==> src/rtl/rf_dump_scanner.sv <==
// Streams all 32 registers of the CPU register file, one 8-word window at a time, over valid/ready.
// Define RF_DUMP_CHECKSUM_EN to append a modulo-2^DATA_WIDTH checksum beat after register 31.
module rf_dump_scanner #(
    parameter int DATA_WIDTH = 32,
    parameter int ADDR_WIDTH = 5
) (
    input  logic                  i_clk,
    input  logic                  i_rst,
    input  logic                  i_start,
    output logic                  o_busy,
    output logic                  o_done,
    output logic [ADDR_WIDTH-1:0] o_ra2,
    input  logic [DATA_WIDTH-1:0] i_win0,
    input  logic [DATA_WIDTH-1:0] i_win1,
    input  logic [DATA_WIDTH-1:0] i_win2,
    input  logic [DATA_WIDTH-1:0] i_win3,
    input  logic [DATA_WIDTH-1:0] i_win4,
    input  logic [DATA_WIDTH-1:0] i_win5,
    input  logic [DATA_WIDTH-1:0] i_win6,
    input  logic [DATA_WIDTH-1:0] i_win7,
    output logic                  o_out_valid,
    input  logic                  i_out_ready,
    output logic [ADDR_WIDTH-1:0] o_out_addr,
    output logic                  o_out_last,
    output logic [DATA_WIDTH-1:0] o_out_data
);

    localparam logic [ADDR_WIDTH-1:0] LAST_BASE = ADDR_WIDTH'(2**ADDR_WIDTH - 8);
    localparam logic [ADDR_WIDTH-1:0] WIN_STEP  = ADDR_WIDTH'(8);

    typedef enum logic [2:0] {
        S_IDLE,
        S_LOAD,
        S_SEND,
`ifdef RF_DUMP_CHECKSUM_EN
        S_SUM,
`endif
        S_DONE
    } state_t;

    state_t                r_state, w_next;
    logic [ADDR_WIDTH-1:0] r_base;
    logic [2:0]            r_idx;
    logic [DATA_WIDTH-1:0] r_buf [8];
    logic [DATA_WIDTH-1:0] w_win [8];
    logic                  w_accept;
    logic                  w_win_end;
    logic                  w_dump_end;
`ifdef RF_DUMP_CHECKSUM_EN
    logic [DATA_WIDTH-1:0] r_acc;
`endif

    assign w_win[0] = i_win0;
    assign w_win[1] = i_win1;
    assign w_win[2] = i_win2;
    assign w_win[3] = i_win3;
    assign w_win[4] = i_win4;
    assign w_win[5] = i_win5;
    assign w_win[6] = i_win6;
    assign w_win[7] = i_win7;

    assign w_accept   = o_out_valid && i_out_ready;
    assign w_win_end  = (r_idx == 3'd7);
    assign w_dump_end = w_win_end && (r_base == LAST_BASE);
    // The window base is the registered read address; it reads 0 whenever idle.
    assign o_ra2      = r_base;

    always_ff @(posedge i_clk) begin
        if (i_rst) begin
            r_state <= S_IDLE;
            r_base  <= '0;
            r_idx   <= '0;
            for (int k = 0; k < 8; k++) r_buf[k] <= '0;
`ifdef RF_DUMP_CHECKSUM_EN
            r_acc   <= '0;
`endif
        end else begin
            r_state <= w_next;
            case (r_state)
                S_IDLE: begin
                    r_base <= '0;
`ifdef RF_DUMP_CHECKSUM_EN
                    if (i_start) r_acc <= '0;
`endif
                end
                S_LOAD: begin
                    for (int k = 0; k < 8; k++) r_buf[k] <= w_win[k];
                    r_idx <= '0;
                end
                S_SEND: begin
                    if (w_accept) begin
`ifdef RF_DUMP_CHECKSUM_EN
                        r_acc <= r_acc + o_out_data;
`endif
                        if (!w_win_end)
                            r_idx <= r_idx + 3'd1;
                        else if (r_base != LAST_BASE)
                            r_base <= r_base + WIN_STEP;
                    end
                end
                S_DONE: r_base <= '0;
                default: ;
            endcase
        end
    end

    always_comb begin
        w_next      = r_state;
        o_busy      = 1'b0;
        o_done      = 1'b0;
        o_out_valid = 1'b0;
        o_out_addr  = '0;
        o_out_last  = 1'b0;
        o_out_data  = '0;
        case (r_state)
            S_IDLE: if (i_start) w_next = S_LOAD;
            S_LOAD: begin
                o_busy = 1'b1;
                w_next = S_SEND;
            end
            S_SEND: begin
                o_busy      = 1'b1;
                o_out_valid = 1'b1;
                o_out_data  = r_buf[r_idx];
                o_out_addr  = r_base + ADDR_WIDTH'(r_idx);
`ifdef RF_DUMP_CHECKSUM_EN
                if (w_accept && w_dump_end) w_next = S_SUM;
`else
                o_out_last  = w_dump_end;
                if (w_accept && w_dump_end) w_next = S_DONE;
`endif
                else if (w_accept && w_win_end) w_next = S_LOAD;
            end
`ifdef RF_DUMP_CHECKSUM_EN
            S_SUM: begin
                o_busy      = 1'b1;
                o_out_valid = 1'b1;
                o_out_data  = r_acc;
                o_out_last  = 1'b1;
                if (w_accept) w_next = S_DONE;
            end
`endif
            S_DONE: begin
                o_done = 1'b1;
                w_next = S_IDLE;
            end
            default: w_next = S_IDLE;
        endcase
    end

endmodule

==> config.mk <==
export PLATFORM = ihp-sg13g2
export DESIGN_NAME = rf_dump_scanner
export DESIGN_NICKNAME = d
export VERILOG_FILES = /design/src/rtl/rf_dump_scanner.sv
export SDC_FILE = /design/constraint.sdc
export NUM_CORES = 1
export LEC_CHECK = 0
export BUFFER_PORTS_ARGS = -buffer_cell sg13g2_buf_4
export CAP_MARGIN = 0
export CORE_AREA = 25 25 248 251
export DETAILED_ROUTE_END_ITERATION = 8
export DIE_AREA = 0 0 273 276
export HOLD_SLACK_MARGIN = 0.15
export PLACE_DENSITY_LB_ADDON = 0.08
export RECOVER_POWER = 25
export SLEW_MARGIN = 25
export SYNTH_ARGS = -nofsm -noshare
export SYNTH_HDL_FRONTEND = slang
export SYNTH_SLANG_ARGS = --single-unit
==> constraint.sdc <==
create_clock -name i_clk -period 1.6 [get_ports i_clk]
set_input_delay 0.08 -clock i_clk [delete_from_list [all_inputs] [get_ports i_clk]]
set_output_delay 0.08 -clock i_clk [all_outputs]
set_load 0.005 [all_outputs]
==> parameters.txt, run 1 <==
Parameter                              Value

Global routing
  Largest net degree at the start of global routing ... 9
  Number of antenna violations at the first check in global routing ... 0
  Sum of overflow across all layers after global routing ... 0
  Vias in the first global route ... 14200
  Global Route Usage Sum ... 12.9%
  Global-route wire length before repair ... 109 mm

Clock tree
  Deepest clock path buffer count ... 3
  Clock transition at the registers of the reported paths ... 30 ps
  TritonCTS sink count ... 266
  Number of H-tree branching levels ... 3
  CTS Root Buffer Type ... sg13g2_buf_8
  Clock insertion delay at the later pin of the skew report ... 300 ps
  Clock tree from TritonCTS ... done
  Num CTS Buffers ... 43

Route
  Violation count after the first detailed-routing iteration ... 1021
  Average wire per standard cell ... 30.2 um
  Vias after detailed routing ... 14000
  # DRC ... 0
  Antenna violation net count after detailed routing ... 0
  Number of optimization iterations in the first detailed-route pass ... 5
  Via density per instance ... 5.66
  Overall routed net length ... 74.9 mm

Power and ir drop
  Power density over cell area ... 460 nW/um^2
  Net Sw Frac ... 17.0%
  Maximum vdd drop ... 0.0102 V
  Power share of the sequential group ... 54.4%
  Part of the total power dissipated in the clock network ... 35.2%
  Int Pwr ... 14.6 mW
  Combinational power share ... 10.4%
  Leak Pwr ... 1060 nW
  Final total power ... 17.6 mW
  Psw ... 2.98 mW

Worst setup path
  Worst setup SP type ... register
  Crit Path Class ... reg -> out
  Reg2Reg Launch Point ... r_state[0]
  Crit path to ... o_out_data[6]
  Endpoint required time on the critical path ... 1520 ps
  Critical-path maximum fanout ... 7
  Register-to-Register Setup Slack ... 140 ps
  Number of cell instances on the worst register-to-register path ... 6
  R2r endpoint ... r_buf[4][5]
  Data arrival at the endpoint of the critical path ... 1440 ps
  CP endpoint kind ... output pin

Cells and area
  Number of filler cells placed in the layout ... 2013
  Final net count ... 2732
  Share of final-layout standard cells stronger than drive strength 1 ... 16.9%
  Post-route cell area ... 38200 sq um
  ANT cells ... 0
  Area growth from synthesis to layout ... 52.1%

Timing
  Unrepaired setup endpoints after global routing ... yes
  Final critical-path required period ... 1520 ps
  Worst Slack Setup Final ... 82.6 ps
  Layout Skew ... 4.59 ps
  Part of the cycle the worst path needs ... 94.8%
  Final-report max-slew violation count ... 0
  Final Hold Vio Count ... 0
  Setup tns final ... 0 ps
  Number of setup violations in the final report ... 0
  Worst slew margin ... 90.0%
  Measured slew at the worst slew-check pin ... 251 ps
  Pins over their fanout limit ... 0
  Fmax ... 659 MHz

Yosys
  Most used standard cells in the synthesized netlist ... sg13g2_nand3_1, sg13g2_dfrbpq_1, sg13g2_inv_1, sg13g2_o21ai_1, sg13g2_mux2_1
  Cell area after technology mapping ... 25100 sq um
  Synthesized instance count ... 1516
  Average cell area after synthesis ... 16.6 sq um
  Cell type with the highest aggregate area in the netlist ... sg13g2_dfrbpq_1
  Ranking of synthesized cells by area ... sg13g2_dfrbpq_1, sg13g2_nand3_1, sg13g2_o21ai_1, sg13g2_mux2_1, sg13g2_inv_1
  #FFs+latches synth ... 266
  Count of cell types in the netlist ... 26
  Ys flop type ... sg13g2_dfrbpq_1
  Proportion of netlist area held by the largest area contributor ... 51.9%
  Sequential cell area fraction in the yosys report ... 51.9%
  Most instantiated library cell after synthesis ... sg13g2_nand3_1
  Synthesis Warnings ... 1

Worst hold path
  Worst min path class ... reg -> reg

Floorplan
  DIE WIDTH ... 273 um
  Number of core rows ... 59
  Die area ... 75300 sq um
  Die Y-Extent ... 276 um
  Core area ... 49600 sq um
  Total I/O pin count ... 306
  Initial core utilization ... 50.7%
  Number of well taps ... 0

Place
  Final weighted congestion of routability-driven global placement ... 0.546
  Worst setup timing slack at the placement stage ... 206 ps
  Post-placement cell area ... 31700 sq um
  Dpl hpwl ... 57.4 mm
  # port buffers ... 302

Flow run
  Count of max-cap constraint violations ... 0

Status
  Outcome ... completed
what timing repair did:
action                                 4_1_cts  5_1_grt
setup endpoints to repair                   30       24
setup buffers                                1        4
gates resized for setup                     18       30
hold buffers                               261        0
gates cloned                                 0        0
endpoints found under the hold margin      266        0
pin swaps                                    3       12
sequential cells by signal (all words and copies together) (netlist names), named ones only:
name and flops:
o_ra2 2, r_buf 256, r_state 2, r_idx 3
how the worst min path moves through the flow:
stage	start	slack, ps	end	cells past startpoint
CTS	i_win2[22]	290	r_buf[2][22]	4
global route	i_win3[10]	290	r_buf[3][10]	4
global placement	i_win2[25]	250	r_buf[2][25]	3
detailed placement	i_rst	250	o_ra2[4]	2
finish	r_buf[2][13]	300	r_buf[2][13]	2
floorplan	i_win6[23]	180	r_buf[6][23]	2
metal layers:
layer	wire length, um	vias up	part of all wire [%]	GRT usage [%]
Metal5	2	-	0.0027	0
Metal4	3780	2	5.0	0.548
Metal3	32000	496	43	19.7
Metal2	39200	6511	52	32.6
Metal1	-	7011	-	-
placed cells by master, fill, tap and decap left out, types with 42 or more instances in the layout:
cell type             Yosys  layout
sg13g2_buf_1             55     163
sg13g2_buf_16             0      42
sg13g2_buf_4              7     305
sg13g2_dfrbpq_1         266     263
sg13g2_dlygate4sd3_1      0     261
sg13g2_inv_1            259     259
sg13g2_mux2_1           128     127
sg13g2_nand3_1          356     356
sg13g2_nand4_1           65      65
sg13g2_o21ai_1          258     258
sg13g2_tiehi              1     266
worst max-delay path, stage by stage, from the launching register on:
cell and delay (ps):
sg13g2_dfrbpq_1 270, sg13g2_buf_1 180, sg13g2_buf_1 190, sg13g2_nand4_1 240, sg13g2_nand4_1 130, sg13g2_buf_4 120
cell families after synthesis:
logic type | synth area share [%]
AOI/OAI and AO/OA | 9.58
buffers and inverters | 12.3
DFF | 51.9
muxes | 9.25
other | 0.0578
and+or+nand+nor | 16.9
area by class of cell:
type / count / area [sq um] / area share [%]
timing repair buffer: 786 / 10700 / 28.1
multi-input combinational: 846 / 8980 / 23.5
inverter: 260 / 1420 / 3.71
sequential: 266 / 13000 / 34.1
clock buffer: 50 / 2070 / 5.43
tie: 269 / 1950 / 5.11
power groups by stage:
stage | Combinational (mW) | Clock (mW) | Sequential (mW)
2_1_floorplan | 0.776 | 0 | 9.57
4_1_cts | 1.77 | 6.16 | 9.55
3_3_place_gp | 1.33 | 0 | 9.61
3_5_place_dp | 1.35 | 0 | 9.62
6_report | 1.83 | 6.17 | 9.55
5_1_grt | 1.97 | 6.41 | 9.57
stage by stage:
stage          hold slack, ps  utilization, %  std cells
2_1_floorplan             179               -       1783
3_3_place_gp              248            63.9       2162
3_5_place_dp              249            63.9       2162
4_1_cts                   290            76.8       2474
5_1_grt                   292            77.0       2477
6_report                  297            77.0       2477
Note: power is estimated with default switching activity, not from simulation.
==> inputs of run 2 (changes only) <==
- MAX_ROUTING_LAYER: unset -> Metal4
==> parameters.txt, run 2 (synthesized netlist as in run 1, its figures left out) <==
Parameter                              Value

Floorplan
  Initial core utilization ... 50.7% (unchanged)
  Die Y-Extent ... 276 um (unchanged)
  Number of well taps ... 0 (unchanged)
  Number of core rows ... 59 (unchanged)
  DIE WIDTH ... 273 um (unchanged)
  Total I/O pin count ... 306 (unchanged)
  Core area ... 49600 sq um (unchanged)
  Die area ... 75300 sq um (unchanged)

Place
  # port buffers ... 302 (unchanged)
  Dpl hpwl ... 57.4 mm (unchanged)
  Post-placement cell area ... 31700 sq um (unchanged)
  Final weighted congestion of routability-driven global placement ... 0.680 (+25%)

Flow run
  Count of max-cap constraint violations ... 0 (unchanged)

Route
  Antenna violation net count after detailed routing ... 0 (unchanged)
  Wire length on Metal3 ... 31.9 mm (-0.19%)
  Via density per instance ... 5.61 (-0.94%)
  Number of optimization iterations in the first detailed-route pass ... 4 (-1)
  Routed length on Metal4 ... 3.80 mm (+0.69%)
  Violation count after the first detailed-routing iteration ... 1023 (+0.20%)
  Overall routed net length ... 74.9 mm (about the same)
  Vias after detailed routing ... 13900 (-0.94%)
  # DRC ... 0 (unchanged)
  Wl on Metal2 ... 39.1 mm (about the same)
  Average wire per standard cell ... 30.2 um (about the same)
  Top layer in use ... Metal4

Cells and area
  Largest regs ... r_buf: 256 flops, r_idx: 3 flops
  Final net count ... 2732 (unchanged)
  Area growth from synthesis to layout ... 52.1% (unchanged)
  Leading cell types in the layout, fill and taps excluded ... sg13g2_nand3_1, sg13g2_buf_4, sg13g2_tiehi
  Most frequent standard cell in the layout excluding fill and tap cells ... sg13g2_nand3_1
  ANT cells ... 0 (unchanged)
  Number of filler cells placed in the layout ... 2013 (unchanged)
  Largest Register ... r_buf
  Share of final-layout standard cells stronger than drive strength 1 ... 16.9% (unchanged)
  Post-route cell area ... 38200 sq um (unchanged)
  Max FFs per register ... 256 (unchanged)

Global routing
  Number of antenna violations at the first check in global routing ... 0 (unchanged)
  Vias in the first global route ... 14300 (+0.61%)
  Sum of overflow across all layers after global routing ... 0 (unchanged)
  Largest net degree at the start of global routing ... 9 (unchanged)
  Global-route wire length before repair ... 110 mm (+0.49%)
  Global Route Usage Sum ... 17.8% (+4.9 points)

Timing
  Measured slew at the worst slew-check pin ... 251 ps (+0.0150 ps)
  Setup tns final ... 0 ps (unchanged)
  Unrepaired setup endpoints after global routing ... yes
  Part of the cycle the worst path needs ... 94.8% (about the same)
  Final critical-path required period ... 1520 ps (-0.781 ps)
  Worst slew margin ... 90.0% (about the same)
  Final-report max-slew violation count ... 0 (unchanged)
  Pins over their fanout limit ... 0 (unchanged)
  Final Hold Vio Count ... 0 (unchanged)
  Number of setup violations in the final report ... 0 (unchanged)
  Layout Skew ... 5.47 ps (+0.881 ps)
  Fmax ... 659 MHz (about the same)

Worst setup path
  Crit Path Class ... reg -> out
  Reg2Reg Launch Point ... r_state[0]
  Register-to-Register Setup Slack ... 140 ps (about the same)
  Critical-path maximum fanout ... 7 (unchanged)
  R2r endpoint ... r_buf[4][5]
  Number of cell instances on the worst register-to-register path ... 6 (unchanged)
  CP endpoint kind ... output pin
  Endpoint required time on the critical path ... 1520 ps (about the same)
  Worst setup SP type ... register
  Data arrival at the endpoint of the critical path ... 1440 ps (about the same)

Status
  Outcome ... completed

Power and ir drop
  Power density over cell area ... 460 nW/um^2 (about the same)
  Final total power ... 17.6 mW (about the same)
  Leak Pwr ... 1060 nW (unchanged)
  Maximum vdd drop ... 0.0103 V (+1.1%)

Worst hold path
  Origin of the worst min-delay path ... r_buf[0][14]
  Hold worst-path end ... r_buf[0][14]
  Worst hold stages ... 2 (unchanged)
  Worst min path class ... reg -> reg

Clock tree
  Clock tree from TritonCTS ... done
  Num CTS Buffers ... 43 (unchanged)
  Clock transition at the registers of the reported paths ... 30 ps (about the same)
  Clock insertion delay at the later pin of the skew report ... 310 ps (about the same)
  Number of H-tree branching levels ... 3 (unchanged)
  CTS Root Buffer Type ... sg13g2_buf_8
  TritonCTS sink count ... 266 (unchanged)
  Deepest clock path buffer count ... 3 (unchanged)
run 2: cell counts in the layout (fill, tap and decap cells not counted):
No cell type changed its count.
run 2: area by class of cell:
type	instances	area [sq um]	area share, %
Sequential cell	266	13000	34.1
Inverter	260	1420	3.71
Timing Repair Buffer	786	10700	28.1
Multi-Input combinational cell	846	8980	23.5
Tie cell	269	1950	5.11
Clock buffer	50	2070	5.43
run 2: worst max path at each step:
| stage | start | end | slack [ps] | cells after the start |
|---|---|---|---|---|
| finish | register | o_out_data[31] | 80 | 8 |
| global route | register | o_out_data[2] | -6 | 7 |
| CTS | register | o_out_data[27] | 9 | 7 |
| detailed placement | register | o_out_data[14] | 210 | 7 |
| global placement | register | o_out_data[14] | 220 | 7 |
| floorplan | r_state[0] | r_buf[0][0] | 620 | 8 |
run 2: metrics by stage:
step / std cells / setup slack [ps] / hold slack (ps) / utilization, %
2_1_floorplan: 1783 / 620 / 179 / -
3_3_place_gp: 2162 / 221 / 248 / 63.9
3_5_place_dp: 2162 / 206 / 249 / 63.9
4_1_cts: 2474 / 8.60 / 290 / 76.8
5_1_grt: 2477 / -5.99 / 291 / 77.0
6_report: 2477 / 83.3 / 297 / 77.0
run 2: repair_timing:
| item | CTS | global route |
|---|---|---|
| hold buffers | 261 | 0 |
| setup buffers | 1 | 4 |
| hold endpoints to repair | 266 | 0 |
| pin swaps | 3 | 12 |
| endpoints found under the setup margin | 30 | 24 |
| gates resized for setup | 18 | 30 |
run 2: layer usage:
metal   vias up  GRT usage (%)
Metal4        0          0.548
Metal3      490           19.7
Metal5        -              -
Metal1     7006              -
Metal2     6392           32.6
run 2: worst max-delay path, stage by stage, from the launching register on:
cell and delay, ps:
sg13g2_dfrbpq_2 210, sg13g2_buf_8 110, sg13g2_buf_16 80, sg13g2_buf_8 80
sg13g2_buf_4 130, sg13g2_mux2_1 200, sg13g2_nand3_1 60, sg13g2_nand4_1 140
sg13g2_buf_4 110
run 2: power breakdown:
group | internal [mW] | switching, mW
logic | 1.02 | 0.810
clock network | 4.12 | 2.06
registers | 9.44 | 0.118
total | 14.6 | 2.99
